[config.mk]
export PLATFORM = asap7
export DESIGN_NAME = tx_engine
export DESIGN_NICKNAME = d
export VERILOG_FILES = /design/src/rtl/tx_engine.sv
export SDC_FILE = /design/constraint.sdc
export NUM_CORES = 1
export LEC_CHECK = 0
export ABC_AREA = 1
export BUFFER_PORTS_ARGS = -buffer_cell BUFx4_ASAP7_75t_R
export CORE_MARGIN = 1.5
export CORE_UTILIZATION = 60
export CORNER = WC
export DETAILED_ROUTE_END_ITERATION = 10
export HOLD_SLACK_MARGIN = 2.0
export MAX_ROUTING_LAYER = M5
export PLACE_DENSITY = 0.8
export SLEW_MARGIN = 20
export SYNTH_ARGS = -nofsm -noshare
export SYNTH_HDL_FRONTEND = slang
export SYNTH_SLANG_ARGS = --single-unit
[constraint.sdc]
# times in ps, capacitances in fF
create_clock -name clk -period 475 [get_ports clk]
set_input_delay 95 -clock clk [delete_from_list [all_inputs] [get_ports clk]]
set_output_delay 95 -clock clk [all_outputs]
set_load 5 [all_outputs]
[src/rtl/tx_engine.sv]
// UART transmit engine: start bit, 8 data bits LSB first, optional even parity, stop bit.
// Optional parity stage is compiled in with the TX_PARITY_EN macro.
module tx_engine #(
  parameter int unsigned BAUD_DIV = 868
) (
  input  logic       clk,
  input  logic       reset,
  input  logic       load,
  input  logic [7:0] din,
  output logic       tx,
  output logic       tx_rdy
);

  localparam logic [15:0] BAUD_LAST = 16'(BAUD_DIV - 1);

  typedef enum logic [2:0] {
    IDLE   = 3'd0,
    START  = 3'd1,
    DATA   = 3'd2,
    STOP   = 3'd3
`ifdef TX_PARITY_EN
    ,PARITY = 3'd4
`endif
  } state_t;

  state_t      state_q, state_d;
  logic [15:0] baud_q, baud_d;
  logic [2:0]  bit_q, bit_d;
  logic [7:0]  shift_q, shift_d;
  logic        tx_q, tx_d;
  logic        rdy_q, rdy_d;
  logic        baud_end;
`ifdef TX_PARITY_EN
  logic        par_q, par_d;
`endif

  assign baud_end = (baud_q == BAUD_LAST);

  always_comb begin
    state_d = state_q;
    baud_d  = baud_q;
    bit_d   = bit_q;
    shift_d = shift_q;
`ifdef TX_PARITY_EN
    par_d   = par_q;
`endif
    if (state_q != IDLE) baud_d = baud_end ? 16'd0 : baud_q + 16'd1;
    case (state_q)
      IDLE: begin
        if (load) begin
          shift_d = din;
          baud_d  = 16'd0;
          bit_d   = 3'd0;
`ifdef TX_PARITY_EN
          par_d   = ^din;
`endif
          state_d = START;
        end
      end
      START: if (baud_end) state_d = DATA;
      DATA: begin
        if (baud_end) begin
          shift_d = {1'b0, shift_q[7:1]};
          bit_d   = bit_q + 3'd1;
          if (bit_q == 3'd7) begin
`ifdef TX_PARITY_EN
            state_d = PARITY;
`else
            state_d = STOP;
`endif
          end
        end
      end
`ifdef TX_PARITY_EN
      PARITY: if (baud_end) state_d = STOP;
`endif
      STOP: if (baud_end) state_d = IDLE;
      default: state_d = IDLE;
    endcase

    // Outputs are decoded from the next state so tx/tx_rdy are pure flops.
    tx_d = 1'b1;
    case (state_d)
      START:   tx_d = 1'b0;
      DATA:    tx_d = shift_d[0];
`ifdef TX_PARITY_EN
      PARITY:  tx_d = par_d;
`endif
      default: tx_d = 1'b1;
    endcase
    rdy_d = (state_d == IDLE);
  end

  always_ff @(posedge clk or negedge reset) begin
    if (!reset) begin
      state_q <= IDLE;
      baud_q  <= 16'd0;
      bit_q   <= 3'd0;
      shift_q <= 8'h00;
      tx_q    <= 1'b1;
      rdy_q   <= 1'b1;
`ifdef TX_PARITY_EN
      par_q   <= 1'b0;
`endif
    end else begin
      state_q <= state_d;
      baud_q  <= baud_d;
      bit_q   <= bit_d;
      shift_q <= shift_d;
      tx_q    <= tx_d;
      rdy_q   <= rdy_d;
`ifdef TX_PARITY_EN
      par_q   <= par_d;
`endif
    end
  end

  assign tx     = tx_q;
  assign tx_rdy = rdy_q;

endmodule

[asap7_excerpts/config.mk]
# Some lines of asap7/config.mk
# A value set with ?= is a default, which the design's own settings replace.
export DONT_USE_CELLS          = *x1p*_ASAP7* *xp*_ASAP7*
export DONT_USE_CELLS          += SDF* ICG*
export PLACE_DENSITY ?= 0.60
export MIN_ROUTING_LAYER       ?= M2
export MIN_CLK_ROUTING_LAYER   ?= M4
export MAX_ROUTING_LAYER       ?= M7
[asap7_excerpts/tech.lef]
# Some lines of asap7/lef/asap7_tech_1x_201209.lef
LAYER M1
  TYPE ROUTING ;
  DIRECTION VERTICAL ;
  PITCH 0.036 ;
  WIDTH 0.018 ;
END M1
LAYER M2
  TYPE ROUTING ;
  DIRECTION HORIZONTAL ;
  WIDTH 0.018 ;
  PITCH 0.045 0.036 ;
END M2
LAYER M3
  TYPE ROUTING ;
  DIRECTION VERTICAL ;
  PITCH 0.036 ;
  WIDTH 0.018 ;
END M3
LAYER M4
  TYPE ROUTING ;
  DIRECTION HORIZONTAL ;
  PITCH 0.048 ;
  WIDTH 0.024 ;
END M4
LAYER M5
  TYPE ROUTING ;
  DIRECTION VERTICAL ;
  PITCH 0.048 ;
  WIDTH 0.024 ;
END M5
LAYER M6
  TYPE ROUTING ;
  DIRECTION HORIZONTAL ;
  PITCH 0.064 ;
  WIDTH 0.032 ;
END M6
LAYER M7
  TYPE ROUTING ;
  DIRECTION VERTICAL ;
  PITCH 0.064 ;
  WIDTH 0.032 ;
  TYPE ROUTING ;
  DIRECTION VERTICAL ;
END M7
# Some lines of asap7/lef/asap7sc7p5t_28_R_1x_220121a.lef
SITE asap7sc7p5t
  CLASS CORE ;
  SIZE 0.054 BY 0.270 ;
END asap7sc7p5t
[asap7_excerpts/setRC.tcl]
# Some lines of asap7/setRC.tcl
# Resistance in kohm and capacitance in fF, per um of wire. Final timing uses extracted values instead.
set_layer_rc -layer M2 -resistance 4.62311E-02 -capacitance 1.84542E-01
set_layer_rc -layer M3 -resistance 3.63251E-02 -capacitance 1.53955E-01
set_layer_rc -layer M4 -resistance 2.03083E-02 -capacitance 1.89434E-01
set_layer_rc -layer M5 -resistance 1.93005E-02 -capacitance 1.71593E-01
set_layer_rc -layer M6 -resistance 1.18619E-02 -capacitance 1.76146E-01
set_layer_rc -layer M7 -resistance 1.25311E-02 -capacitance 1.47030E-01
set_wire_rc -signal -resistance 3.23151E-02 -capacitance 1.73323E-01
set_wire_rc -clock -resistance 5.13971E-02 -capacitance 1.44549E-01
[asap7_excerpts/cells.lib]
/* Parts of the Liberty data used for synthesis and timing (excerpt, values as in the source).
   Cells: for some kinds of gate, the type with the most instances after synthesis of run 1. Some
   cells of the worst setup path after synthesis of run 1 are included. Delay tables are given for
   some arcs of that path. Of an arc's conditions, only those that set its delay on the path are
   kept. Units and nominal conditions, the same in each file, are given once. Other cells,
   attributes and tables are omitted. */
/* asap7/lib/NLDM/asap7sc7p5t_INVBUF_RVT_SS_nldm_220122.lib.gz */
library (asap7sc7p5t_INVBUF_RVT_SS_nldm_211120) {
  delay_model : table_lookup;
  capacitive_load_unit (1,ff);
  leakage_power_unit : "1pW";
  time_unit : "1ps";
  voltage_unit : "1V";
  input_threshold_pct_fall : 50;
  input_threshold_pct_rise : 50;
  nom_temperature : 100;
  nom_voltage : 0.63;
  output_threshold_pct_fall : 50;
  output_threshold_pct_rise : 50;
  slew_lower_threshold_pct_fall : 10;
  slew_lower_threshold_pct_rise : 10;
  slew_upper_threshold_pct_fall : 90;
  slew_upper_threshold_pct_rise : 90;
  operating_conditions (PVT_0P63V_100C) {
    process : 1;
    temperature : 100;
    voltage : 0.63;
  }
  cell (INVx1_ASAP7_75t_R) {
    area : 0.04374;
    leakage_power () {
      value : 707.158;
    }
    pin (Y) {
      direction : output;
      function : "!A";
    }
    pin (A) {
      direction : input;
      capacitance : 0.578766;
      rise_capacitance : 0.578766;
      fall_capacitance : 0.578112;
    }
  }
}
/* asap7/lib/NLDM/asap7sc7p5t_OA_RVT_SS_nldm_211120.lib.gz */
library (asap7sc7p5t_OA_RVT_SS_nldm_211120) {
  lu_table_template (delay_template_7x7_x1) {
    variable_1 : input_net_transition;
    variable_2 : total_output_net_capacitance;
  }
  cell (OA21x2_ASAP7_75t_R) {
    area : 0.10206;
    pin (Y) {
      direction : output;
      function : "(A1 * B) + (A2 * B)";
      timing () {
        related_pin : "B";
        timing_sense : positive_unate;
        timing_type : combinational;
        when : "(A1 * !A2)";
        cell_rise (delay_template_7x7_x1) {
          index_1 ("5, 10, 20, 40, 80, 160, 320");
          index_2 ("1.44, 2.88, 5.76, 11.52, 23.04, 46.08, 92.16");
          values ( \
            "31.3748, 37.1879, 47.3201, 66.2706, 103.404, 177.302, 324.842", \
            "32.7354, 38.5181, 48.6489, 67.6206, 104.745, 178.646, 326.18", \
            "35.238, 41.0318, 51.1656, 70.1338, 107.277, 181.18, 328.713", \
            "40.1875, 45.9779, 56.11, 75.0625, 112.223, 186.125, 333.661", \
            "48.4416, 54.4008, 64.7197, 83.7389, 120.904, 194.813, 342.381", \
            "60.4605, 66.692, 77.1917, 96.3661, 133.995, 207.638, 355.171", \
            "77.876, 84.6309, 95.6108, 115.022, 152.373, 226.569, 374.313" \
          );
        }
      }
    }
    pin (A1) {
      direction : input;
      capacitance : 0.513005;
      rise_capacitance : 0.508331;
      fall_capacitance : 0.513005;
    }
    pin (A2) {
      direction : input;
      capacitance : 0.542924;
      rise_capacitance : 0.542924;
      fall_capacitance : 0.542145;
    }
    pin (B) {
      direction : input;
      capacitance : 0.531608;
      rise_capacitance : 0.531608;
      fall_capacitance : 0.525547;
    }
  }
}
/* asap7/lib/NLDM/asap7sc7p5t_SEQ_RVT_SS_nldm_220123.lib */
library (asap7sc7p5t_SEQ_RVT_SS_nldm_220123) {
  cell (DFFASRHQNx1_ASAP7_75t_R) {
    area : 0.37908;
    leakage_power () {
      value : 4004.39;
    }
    pin (QN) {
      direction : output;
      function : "IQN";
    }
    pin (CLK) {
      direction : input;
      capacitance : 0.433982;
      rise_capacitance : 0.433982;
      fall_capacitance : 0.433396;
    }
    pin (D) {
      direction : input;
      capacitance : 0.527811;
      rise_capacitance : 0.527811;
      fall_capacitance : 0.521693;
    }
    pin (RESETN) {
      direction : input;
      capacitance : 0.704025;
      rise_capacitance : 0.704025;
      fall_capacitance : 0.701066;
    }
    pin (SETN) {
      direction : input;
      capacitance : 1.02641;
      rise_capacitance : 1.02641;
      fall_capacitance : 1.0259;
    }
    ff (IQN,IQNN) {
      clear : "!SETN";
      clocked_on : "CLK";
      next_state : "!D";
      preset : "!RESETN";
    }
  }
}
/* asap7/lib/NLDM/asap7sc7p5t_SIMPLE_RVT_SS_nldm_211120.lib.gz */
library (asap7sc7p5t_SIMPLE_RVT_SS_nldm_211120) {
  lu_table_template (delay_template_7x7_x1) {
    variable_1 : input_net_transition;
    variable_2 : total_output_net_capacitance;
  }
  cell (NAND2x1_ASAP7_75t_R) {
    area : 0.08748;
    leakage_power () {
      value : 1019.9;
    }
    pin (Y) {
      direction : output;
      function : "(!A) + (!B)";
    }
    pin (A) {
      direction : input;
      capacitance : 0.924899;
      rise_capacitance : 0.924899;
      fall_capacitance : 0.89242;
    }
    pin (B) {
      direction : input;
      capacitance : 0.924444;
      rise_capacitance : 0.924352;
      fall_capacitance : 0.924444;
    }
  }
  cell (NOR2x1_ASAP7_75t_R) {
    area : 0.08748;
    leakage_power () {
      value : 1352.53;
    }
    pin (Y) {
      direction : output;
      function : "(!A * !B)";
    }
    pin (A) {
      direction : input;
      capacitance : 0.940205;
      rise_capacitance : 0.913092;
      fall_capacitance : 0.940205;
    }
    pin (B) {
      direction : input;
      capacitance : 0.955654;
      rise_capacitance : 0.955654;
      fall_capacitance : 0.953931;
    }
  }
  cell (NOR2x2_ASAP7_75t_R) {
    area : 0.1458;
    pin (Y) {
      direction : output;
      function : "(!A * !B)";
      timing () {
        related_pin : "B";
        timing_sense : negative_unate;
        timing_type : combinational;
        cell_fall (delay_template_7x7_x1) {
          index_1 ("5, 10, 20, 40, 80, 160, 320");
          index_2 ("1.44, 2.88, 5.76, 11.52, 23.04, 46.08, 92.16");
          values ( \
            "10.3059, 13.9895, 21.1008, 35.1225, 63.0514, 118.84, 230.519", \
            "12.0117, 15.7406, 22.9417, 36.9486, 64.8714, 120.69, 232.24", \
            "15.6109, 19.4243, 26.5561, 40.7421, 68.6444, 124.404, 235.833", \
            "20.764, 25.9905, 34.0992, 48.1849, 76.2921, 132.044, 243.336", \
            "28.0662, 35.3628, 46.5631, 63.4651, 91.5749, 147.092, 258.34", \
            "38.5984, 48.7032, 64.3616, 87.7314, 122.444, 178.716, 288.761", \
            "54.1154, 67.5355, 89.3344, 121.215, 169.709, 239.811, 352.845" \
          );
        }
      }
    }
    pin (A) {
      direction : input;
      capacitance : 1.81013;
      rise_capacitance : 1.75854;
      fall_capacitance : 1.81013;
    }
    pin (B) {
      direction : input;
      capacitance : 1.92722;
      rise_capacitance : 1.92722;
      fall_capacitance : 1.9247;
    }
  }
}
# --- Yosys cells after proc, flatten, opt, wreduce, memory -nomap -nowiden ---
# Cells that the tools add are included.
op_classes:
  n_addsub: 2
  n_eq_ne: 9
  muxes: 17
  reduce_logical: 5
ops:
  columns: ["cell", "n"]
  rows:
  - ["16-bit two-way mux", 4]
  - ["3-bit two-way mux", 7]
  - ["16-bit by 1-bit adder with 16-bit output, second input constant", 1]
  - ["16-bit by 10-bit equality test with 1-bit output, second input constant", 1]
  - ["8-bit two-way mux", 2]
  - ["8-bit case mux with 2 select lines", 1]
  - ["3-bit case mux with 4 select lines", 1]
  - ["3-bit by 2-bit equality test with 1-bit output, second input constant", 3]
  - ["3-bit by 1-bit equality test with 1-bit output, second input constant", 2]
  - ["3-bit logical NOT", 2]
  - ["3-bit case mux with 2 select lines", 1]
  - ["2-bit != test, second input constant", 2]
  - ["3-bit by 1-bit adder with 3-bit output, second input constant", 1]
  - ["3-bit equality test, second input constant", 1]
  - ["3-bit AND reduction", 1]
  - ["3-bit nonzero test", 1]
  - ["1-bit case mux with 2 select lines", 1]
  - ["2-bit nonzero test", 1]
totals:
  register_bits: 32
  input_bits: 11
  output_inout_bits: 2
  elab_cells: 40

# --- Longest topological paths before layout ---
# Gate-level depths: netlist of run 1.
logic_depth:
  ltp_word: 6
  ltp_mapped: 10
  mapped_depth_nobuf: 10

# --- Worst setup path after synthesis of run 1 ---
# Ideal clock, no wire load.
synth_timing:
  path_kind: "register to register"
  from: "reg state_q[1]"
  to: "reg bit_q[0]"
  setup_time_ps: 34.2
  arrival_time_ps: 382.6
  required_time_ps: 440.8
  slack_ps: 58.2
  path_stages_with_launch: 7
  path_buffers: 0
  synth_period_minus_slack_ps: 416.8
  path_cell_list: "DFFASRHQNx1 -> NAND2x1 -> NOR2x2 -> INVx1 -> NAND2x2 -> NAND2x2 -> OA21x2"
synth_via:
  elab_chain_len: 3
  elab_cells_between_ends: 7
  classes_between: "eq/ne: 3; mux: 1; reduce/logical: 3"
synth_rtl:
  columns: ["item", "line_no", "text"]
  rows:
  - ["start: declaration", "26", "state_t state_q, state_d;"]
  - ["start signal: assignment", "106", "state_q <= state_d;"]
  - ["3-bit by 2-bit equality test with 1-bit output or 3-bit logical NOT (tied branches)", "48", "case (state_q)"]
  - ["2-bit != test (no source line) or 2-bit nonzero test (tied branches)", null, null]
  - ["3-bit AND reduction (no source line)", null, null]
  - ["end signal: assignment", "108", "bit_q <= bit_d;"]
  - ["end: declaration", "28", "logic [2:0] bit_q, bit_d;"]
# Parallel ways exist; a longest one is shown, timed or not.
# A chain may end at the register's enable or synchronous reset.

# --- Final worst setup path of run 1 ---
layout_timing:
  from: "reg baud_q[0]"
  to: "reg bit_q[0]"
layout_via:
  elab_chain_len: 3
layout_rtl:
  columns: ["item", "line_no", "text"]
  rows:
  - ["start: declaration", "27", "logic [15:0] baud_q, baud_d;"]
  - ["start signal: assignment", "107", "baud_q <= baud_d;"]
  - ["16-bit by 10-bit equality test with 1-bit output", "37", "assign baud_end = (baud_q == BAUD_LAST);"]
  - ["2-bit != test (no source line)", null, null]
  - ["3-bit AND reduction (no source line)", null, null]
# Every way passes these cells.

# --- Use of the excerpt's cells after synthesis of run 1 ---
synth_cells_by_type:
  columns: ["lib_cell", "n", "total_area_um2"]
  rows:
  - ["DFFASRHQNx1", 31, 11.751]
  - ["INVx1", 26, 1.137]
  - ["NAND2x1", 25, 2.187]
  - ["NOR2x1", 21, 1.837]
  - ["OA21x2", 6, 0.612]
  - ["NOR2x2", 5, 0.729]
  - ["other types (25)", 85, 9.871]
  - ["total", 199, 28.125]

# --- Cell delays on the worst setup path before layout of run 1 ---
# Ideal clock, no wire load.
synth_launch:
  path_kind: "register to register"
  launch_clk_at_ps: 0.0
synth_path_arcs:
  columns: ["lib_cell", "pins", "edge_in_out", "in_slew_ps", "fanout", "load_fF", "cell_delay_ps", "out_arrival_ps"]
  rows:
  - ["DFFASRHQNx1", "CLK->QN", "rise->fall", 0.0, 6, 4.34, 112.5, 112.5]
  - ["NAND2x1", "A->Y", "fall->rise", 73.8, 3, 3.03, 55.1, 167.6]
  - ["NOR2x2", "B->Y", "rise->fall", 65.3, 10, 9.02, 51.0, 218.5]
  - ["INVx1", "A->Y", "fall->rise", 58.3, 4, 4.96, 56.9, 275.4]
  - ["NAND2x2", "A->Y", "rise->fall", 80.7, 9, 9.25, 46.6, 322.1]
  - ["NAND2x2", "B->Y", "fall->rise", 57.7, 2, 1.43, 26.7, 348.8]
  - ["OA21x2", "B->Y", "rise->rise", 29.2, 1, 0.53, 33.9, 382.6]
synth_path_end:
  arrival_time_ps: 382.6
  required_time_ps: 440.8
  slack_ps: 58.2

==> results.yml, run 1 <==
cts:
  clk_latency_ps: 77
  postCtsSetupRepairBufs: 0
  clkTransAtPathRegs_ps: 47
  h-tree-depth: 2
  cts_tree: "built"
  clockBufferDepth: 2
  cts.sinks: 31
  cts_resized: 0
  clockRootBuffer: "BUFx2"
  hold_buffers: 0
  cts_buffers: 5
sta:
  rsz0062_at_grt: "false"
  tns_ps: 0
  slew_violations: 0
  max_freq_ghz: 2.242
  finalCritPeriodShare: 0.9388
  tightest_slew_ps: 133.6
  timing.final.crit_period_ps: 445.9
  layout_setup_ws_ps: 29.05
  setup_viol: 0
  relSlewSlack: 0.5825
  finalHoldViolCount: 0
  skew_ps: 8.087
grt:
  grt_pass1_wl_um: 794
  grt_pass1_vias: 1760
  track_usage: 0.08336
  gr-total-overflow: 0
  grt_max_degree: 32
drt:
  wl_m4_um: 36
  viasPerCell: 6.130
  dr.pass1.iters: 4
  detail-route-antenna-nets: 0
  drc: 0
  wl_um: 474
  initialDrtViolationCount: 35
  routedWlPerCell_um: 1.585
  wl_m3_um: 254
  route.vias.total: 1833
  wl_m2_um: 172
critical_path:
  required_ps: 525
  rr_worst_depth: 9
  crit_family: "simple AND/OR/NAND/NOR gates"
  r2r_start: "baud_q[0]"
  critPathCaptureType: "flop"
  crit_top_cell: "NAND2x2"
  startpoint_type: "flop"
  crit_path_top_delay_cell: "DFFASRHQNx1"
  r2r_slack_ps: 29
  crit_fanout: 9
  worst_path_largest_cell_delay_ps: 123
  crit_chain: "NOR2x2 > NAND2x2 > INVx2 > NAND2x2 > NOR2x2 > NAND2x2 > NAND2x2 > NAND2x2 > OA21x2"
  cp.arrival_ps: 496
  r2r-end: "bit_q[0]"
  cp_num_buf_inv: 1
  crit_type: "flop to flop"
floorplanning:
  fp.dieH_um: 9.846
  num_rows: 24
  core_um2: 44.09
  start_util: 0.6379
  die_width_um: 9.846
  die-area_um2: 96.94
  io-pin-count: 13
finish:
  drive_above_1_share: 0.2749
  diodes: 0
  nNetsFinal: 261
  multi_input_area_um2: 14.38
  seq_area_um2: 11.75
  fillers: 235
  layout_common_cells: "DFFASRHQNx1 (31), TIEHIx1 (31), INVx1 (26), NAND2x1 (25), NOR2x1 (21)"
  area.growth.synth_to_final_pct: 17.11
logic_synthesis:
  synth_top_area_cell: "DFFASRHQNx1"
  synthTopCellsByArea: "DFFASRHQNx1 (42%), NAND2x1 (7.8%), NOR2x1 (6.5%)"
  synth_seq_area_share: 0.4178
  synth_area_per_cell_um2: 0.1413
  yosys_warnings: 1
  ys_types: 31
  synth_cells: 199
  syn-cell-area_um2: 28.13
  netlist.area_leader.share: 0.4178
  synth-seq-cells: 31
hold_path:
  hold_class: "input pin to async pin"
run:
  drv_cap: 0
pwr:
  p_leak_nw: 344.0
  power.density_nw_per_um2: 5420
  ir_drop_uv: 1729
placement:
  place_ws_ps: 36.82
  port_buffers: 12
  gp_congestion: 0.6148
  hpwl_um: 382.5
status:
  status: "completed"
-- report_power, final --
group | internal (mW) | switching [mW]
registers | 0.0637 | 0.0135
clock network | 0.0215 | 0.0208
logic | 0.0274 | 0.0312
-- metrics by stage --
stage / instances / power [mW] / cell area, µm² / hold slack (ps) / utilization
after floorplan: 229 / 0.1321 / 29.44 / 52.16 / -
after global placement: 291 / 0.1358 / 32.12 / 80.61 / 0.7285
after detailed placement: 291 / 0.1377 / 32.12 / 81.29 / 0.7285
after CTS: 299 / 0.1788 / 32.94 / 29.73 / 0.7470
after global routing: 299 / 0.1852 / 32.94 / 25.20 / 0.7470
final: 299 / 0.1785 / 32.94 / 30.03 / 0.7470
-- state kept, by name, summed over array words and instances, names as in the netlist --
signal / cells
state_q: 2
shift_q: 8
tx: 1
baud_q: 16
bit_q: 3
tx_rdy: 1
-- layout make-up --
| type | instances | area share |
|---|---|---|
| Timing Repair Buffer | 19 | 0.05268 |
| Clock inverter | 1 | 0.002213 |
| Inverter | 32 | 0.04560 |
| Clock buffer | 7 | 0.02258 |
| Multi-Input combinational cell | 130 | 0.4365 |
| Tap cell | 48 | 0.04250 |
| Tie cell | 31 | 0.04117 |
| Sequential cell | 31 | 0.3568 |
-- worst max-delay path by stage --
stage | startpoint | to | slack (ps) | cells past startpoint
final | baud_q[0] | bit_q[0] | 29 | 9
after global routing | baud_q[0] | bit_q[0] | 12 | 9
after CTS | baud_q[0] | bit_q[0] | 29 | 9
after detailed placement | baud_q[0] | bit_q[0] | 37 | 9
after global placement | baud_q[10] | tx | 44 | 8
after floorplan | state_q[1] | bit_q[0] | 58 | 6
-- layer usage --
| metal | global-route usage | share of wire | vias to the layer above |
|---|---|---|---|
| M1 | - | - | 707 |
| M7 | - | 0 | - |
| M5 | 0.02054 | 0.021 | 0 |
| M4 | 0.01944 | 0.076 | 12 |
| M2 | 0.1387 | 0.36 | 1018 |
| M6 | - | 0 | 0 |
| M3 | 0.1319 | 0.54 | 96 |
-- cell families after synthesis --
family | Yosys count | share of synthesized area
buffers and inverters | 37 | 0.06947
flip-flops | 31 | 0.4178
other | 1 | 0.001555
AND/OR/NAND/NOR | 79 | 0.2908
XOR/XNOR | 5 | 0.02851
AO/OA/AOI/OAI | 46 | 0.1918
-- synth_stat cells --
cell          n
BUFx3         1
AO22x1        2
AO22x2        1
OR3x1         3
AO32x1        3
NOR2x2        5
INVx2         5
AND5x1        1
AND2x4        1
NAND2x2       8
XOR2x2        5
AND3x1        2
OAI21x1      10
INVx1        26
NOR2x1       21
INVx3         1
BUFx2         3
AOI22x1       6
BUFx6f        1
OR2x2         2
OAI22x1       6
TIEHIx1       1
AND2x2        7
NAND3x1       2
NOR3x1        1
AO21x1       10
OA21x2        6
NAND3x2       1
NAND2x1      25
AOI21x1       2
DFFASRHQNx1  31
Note: power is estimated with default switching activity, not from simulation.
==> run 2, diff against run 1 <==
REMOVE_ABC_BUFFERS = 1   (was not set)
==> run 2 against run 1 <==
Against the previous run: die area stayed put; critical endpoint unchanged; sequential share of layout area increased by 0.11 points; via count is 0.44% lower; flip-flop and latch count stayed put.
==> results.yml, run 2 (synthesized netlist as in run 1, its figures left out) <==
critical_path:
  crit_chain: "NOR2x2 > NAND2x2 > INVx2 > NAND2x2 > NOR2x2 > NAND2x2 > NAND2x2 > NAND2x2 > OA21x2"
  crit_type: "flop to flop"
  worst_path_largest_cell_delay_ps: 123
  required_ps: 523
  crit_fanout: 9
  cp.arrival_ps: 492
  startpoint_type: "flop"
  critPathCaptureType: "flop"
  crit_path_top_delay_cell: "DFFASRHQNx1"
  crit_top_cell: "NAND2x2"
floorplanning:
  die_width_um: 9.846
  io-pin-count: 13
  core_um2: 44.09
  fp.dieH_um: 9.846
  die-area_um2: 96.94
  num_rows: 24
  start_util: 0.6379
placement:
  gp_congestion: 0.5571
  place_ws_ps: 37.58
  hpwl_um: 354.1
  port_buffers: 12
cts:
  clockRootBuffer: "BUFx2"
  cts_tree: "built"
  hold_buffers: 0
  cts_resized: 0
  cts.sinks: 31
  clockBufferDepth: 2
  cts_buffers: 5
  clk_latency_ps: 74
  clkTransAtPathRegs_ps: 44
  postCtsSetupRepairBufs: 0
  h-tree-depth: 2
sta:
  tns_ps: 0
  tightest_slew_ps: 136.0
  rsz0062_at_grt: "false"
  timing.final.crit_period_ps: 444.6
  setup_viol: 0
  finalCritPeriodShare: 0.9360
  layout_setup_ws_ps: 30.41
  skew_ps: 6.616
  max_freq_ghz: 2.249
  slew_violations: 0
  finalHoldViolCount: 0
  relSlewSlack: 0.5749
pwr:
  power.density_nw_per_um2: 5345
  ir_drop_uv: 1304
  p_leak_nw: 341.2
  fin_total_pwr_mw: 0.1755
finish:
  final_core_util: 0.7447
  diodes: 0
  nNetsFinal: 260
  largest_reg_flops: 16
  reg.largest.list: "baud_q (16), shift_q (8), bit_q (3)"
  layout_common_cells: "DFFASRHQNx1 (31), TIEHIx1 (31), INVx1 (26), NAND2x1 (25), NOR2x1 (21)"
  top_register: "baud_q"
  drive_above_1_share: 0.2720
  area.growth.synth_to_final_pct: 16.74
hold_path:
  hold_class: "input pin to async pin"
grt:
  gr-total-overflow: 0
  grt_pass1_wl_um: 790
  grt_pass1_vias: 1752
  track_usage: 0.08039
  grt_max_degree: 32
run:
  drv_cap: 0
drt:
  routedWlPerCell_um: 1.517
  detail-route-antenna-nets: 0
  route.vias.total: 1825
  wl_m2_um: 165
  wl_m3_um: 247
  drc: 0
  wl_m4_um: 30
  initialDrtViolationCount: 31
  wl_um: 452
  viasPerCell: 6.124
  dr.pass1.iters: 3
status:
  status: "completed"
## run 2: final cells by class
type	instances	area, µm²
inverter	32	1.502
fill	226	11.26
multi-input combinational	130	14.38
tie	31	1.356
clock buffer	8	0.7873
sequential	31	11.75
tap	48	1.400
timing repair buffer	18	1.662
## run 2: report_power, final
group / switching, mW / leakage (nW) / internal [mW]
logic: 0.0304 / 248 / 0.0268
registers: 0.0140 / 81.2 / 0.0638
clock network: 0.0192 / 12.3 / 0.0210
## run 2: through the flow
step           instances  cell area, µm²  hold slack, ps
2_1_floorplan        224           28.99           52.16
3_3_place_gp         290           32.05           80.11
3_5_place_dp         290           32.05           82.68
4_1_cts              298           32.83           33.50
5_1_grt              298           32.83           28.17
6_report             298           32.83           33.22
## run 2: final timing paths
path | from | endpoint | slack (ps) | depth (start not counted)
hold / removal | reset | baud_q[15] | 33 | 1
min in group clk | din[6] | shift_q[6] | 57 | 3
setup reg to reg | baud_q[0] | bit_q[0] | 30 | 9
hold reg to reg | shift_q[4] | shift_q[4] | 81 | 1
max in group asynchronous | reset | tx | 371 | 1
setup / recovery | baud_q[0] | bit_q[0] | 30 | 9
## run 2: per-layer routing
metal  global-route usage  share of wire
M7                      -              0
M4                0.01902          0.066
M6                      -              0
M5                0.01669          0.020
M2                 0.1349           0.37
M3                 0.1284           0.55
## run 2: worst max-delay path: cells and delay by family, from the launching register on
kind            cells  cell delay [ps]
compound gates      1               35
flops               1              123
buf+inv             1               17
simple gates        7              240
==> run 3, diff against run 2 <==
ABC_AREA = not set   (was 1)
CTS_BUF_LIST = BUFx16f_ASAP7_75t_R   (was not set)
SETUP_SLACK_MARGIN = 20.0   (was not set)
==> run 3 against run 2 <==
Against the previous run: first-iteration DRC count rose by 26%; sequential power fell by 26%; register-to-register slack got worse by 9 ps; sequential share of layout area barely moved; global-route usage rose by 0.75 points; final cell count rose by 1.7%; synthesized cell count fell by 1.5%; area after synthesis fell by 6.0%; fmax fell by 1.9%; design area rose by 0.13%; setup slack got worse by 8.8 ps; highest routed layer unchanged.
==> results.yml, run 3 <==
status:
  status: "completed"
finish:
  stdcell_count: 303
  final_core_util: 0.7702
  layout_common_cells: "INVx1 (31), DFFASRHQNx1 (31), TIEHIx1 (31), AO21x1 (22), NOR2x1 (17)"
  top_register: "baud_q"
  drive_above_1_share: 0.2588
  reg.largest.list: "baud_q (16), shift_q (8), bit_q (3)"
  diodes: 0
  largest_reg_flops: 16
  nNetsFinal: 265
  area.growth.synth_to_final_pct: 24.31
sta:
  max_freq_ghz: 2.206
  timing.final.crit_period_ps: 453.4
  tns_ps: 0
  tightest_slew_ps: 116.7
  relSlewSlack: 0.6354
  slew_violations: 0
  finalHoldViolCount: 0
  finalCritPeriodShare: 0.9545
  rsz0062_at_grt: "true"
  setup_viol: 0
  skew_ps: 3.264
logic_synthesis:
  syn-cell-area_um2: 26.45
  netlist.area_leader.share: 0.4443
  async_flop_share: 1.000
  synth_seq_area_share: 0.4443
  ys_types: 32
  synth-compound-area-share: 0.2211
  synth_area_per_cell_um2: 0.1349
  synth_cells: 196
  synth-simple-area-share: 0.2365
  synthAdderAreaFrac: 0
  synth_xor_area_frac: 0.01213
  synth_top_area_cell: "DFFASRHQNx1"
  synth_ff_type: "DFFASRHQNx1"
  synthTopCellsByArea: "DFFASRHQNx1 (44%), AO21x1 (7.3%), NOR2x1 (5.6%)"
  synth_commonest_cells: "DFFASRHQNx1 (31), INVx1 (31), AO21x1 (22), NOR2x1 (17), AND3x1 (12)"
  synth_comb_area_leader: "simple AND/OR/NAND/NOR gates"
  synth-seq-cells: 31
  yosys_warnings: 1
cts:
  clockRootBuffer: "BUFx16f"
  h-tree-depth: 2
  cts_tree: "built"
  clkTransAtPathRegs_ps: 14
  cts_buffers: 5
  clk_latency_ps: 55
  cts.sinks: 31
  clockBufferDepth: 2
floorplanning:
  start_util: 0.6195
  io-pin-count: 13
  num_rows: 24
  fp.dieH_um: 9.639
  core_um2: 42.69
  die_width_um: 9.639
  die-area_um2: 92.91
critical_path:
  rr_worst_depth: 5
  worst-path-stages: 5
  required_ps: 499
  crit_family: "simple AND/OR/NAND/NOR gates"
  crit_path_end: "baud_q[14]"
  crit_fanout: 4
  r2r_start: "baud_q[1]"
  r2r_slack_ps: 22
  critPathCaptureType: "flop"
  cp_num_buf_inv: 0
  startpoint_type: "flop"
  crit_path_top_delay_cell: "OR5x2"
  crit_chain: "OR5x2 > OR3x2 > OR5x1 > XOR2x2 > OA21x2"
  crit_type: "flop to flop"
  worst_path_largest_cell_delay_ps: 93
  cp.arrival_ps: 477
  cp-startpoint: "baud_q[1]"
  r2r-end: "baud_q[14]"
drt:
  drc: 0
  wl_um: 493
  viasPerCell: 6.766
  detail-route-antenna-nets: 0
  route.vias.total: 2050
  wl_m4_um: 50
  routed.top_layer: "M5"
  routedWlPerCell_um: 1.627
  dr.pass1.iters: 4
  wl_m3_um: 258
  initialDrtViolationCount: 39
  wl_m2_um: 166
pwr:
  p_sw_mw: 0.04621
  p_leak_nw: 373.9
  pwr-share-clk: 0.490
  comb_power_share: 0.176
  fin_total_pwr_mw: 0.1728
  power.density_nw_per_um2: 5257
  ir_drop_uv: 2094
  seqPwrFrac: 0.333
  switching_share: 0.2674
  internal_power_mw: 0.1262
placement:
  hpwl_um: 357.3
  gp_congestion: 0.5920
  place_inst: 291
  port_buffers: 12
grt:
  grt_pass1_wl_um: 792
  gr-total-overflow: 0
  track_usage: 0.08785
  grt_pass1_vias: 1806
  grt_max_degree: 32
run:
  drv_cap: 0
hold_path:
  hold_class: "input pin to async pin"
-- run 3: changes by cell type in the layout (fill, tap and decap cells not counted), sizes merged, moves of 9 or more --
cell,before,now
AND3,2,12
AO21,10,23
BUF,26,37
NAND2,33,7
NOR2,26,17
-- run 3: metrics by stage --
step | instance area [µm²] | hold slack [ps] | worst slack (ps)
CTS | 32.51 | 65.47 | 23.12
global route | 32.88 | 65.86 | 15.06
floorplan | 26.89 | 52.16 | -22.06
global placement | 30.72 | 87.00 | 22.46
finish | 32.88 | 65.59 | 21.63
detailed placement | 30.72 | 89.20 | 16.53
-- run 3: how the worst min path moves through the flow --
stage,from,depth (start not counted),end
floorplan,reset,0,tx
CTS,reset,1,baud_q[5]
detailed placement,bit_q[2],1,bit_q[2]
global route,reset,1,shift_q[4]
global placement,bit_q[2],1,bit_q[2]
finish,reset,1,shift_q[3]
-- run 3: power groups by stage --
| stage | clock network [mW] | logic (mW) | registers [mW] |
|---|---|---|---|
| final | 0.0848 | 0.0304 | 0.0576 |
| after global routing | 0.0871 | 0.0318 | 0.0580 |
| after CTS | 0.0852 | 0.0289 | 0.0576 |
| after detailed placement | 0 | 0.0287 | 0.0583 |
| after global placement | 0 | 0.0281 | 0.0581 |
| after floorplan | 0 | 0.0162 | 0.0609 |
-- run 3: routing by layer --
layer / up-vias / GRT usage
M7: - / -
M6: 0 / -
M5: 0 / 0.02384
M4: 14 / 0.01847
M3: 153 / 0.1426
M2: 1125 / 0.1425
M1: 758 / -
-- run 3: timing repair --
| item | CTS | global route |
|---|---|---|
| setup buffers | 0 | 4 |
| hold buffers | 0 | 0 |
| gates resized for setup | 0 | 4 |
| pin swaps | 1 | 5 |
| cloned | 0 | 0 |
| endpoints found under the setup margin | 1 | 8 |
-- run 3: cell families after synthesis --
logic type	count (synthesis)
and+or+nand+nor	66
AOI/OAI and AO/OA	54
buffers and inverters	42
DFF	31
xor gates and xnor gates	2
other	1
-- run 3: worst register-to-register path, delay by kind of cell (launching register included) --
| kind | cells | stage delay (ps) |
|---|---|---|
| compound gates | 1 | 32 |
| flops | 1 | 90 |
| simple gates | 3 | 244 |
| xor+xnor | 1 | 57 |
-- run 3: area by class of cell --
cell class              count  area [µm²]
clock buffers               5       1.604
clock inverters             3      0.1895
fillers                   185       9.812
inverters                  31       1.356
multi-input cells         122       12.45
flip-flops and latches     31       11.75
well taps                  48       1.400
tie cells                  31       1.356
repair buffers             32       2.770
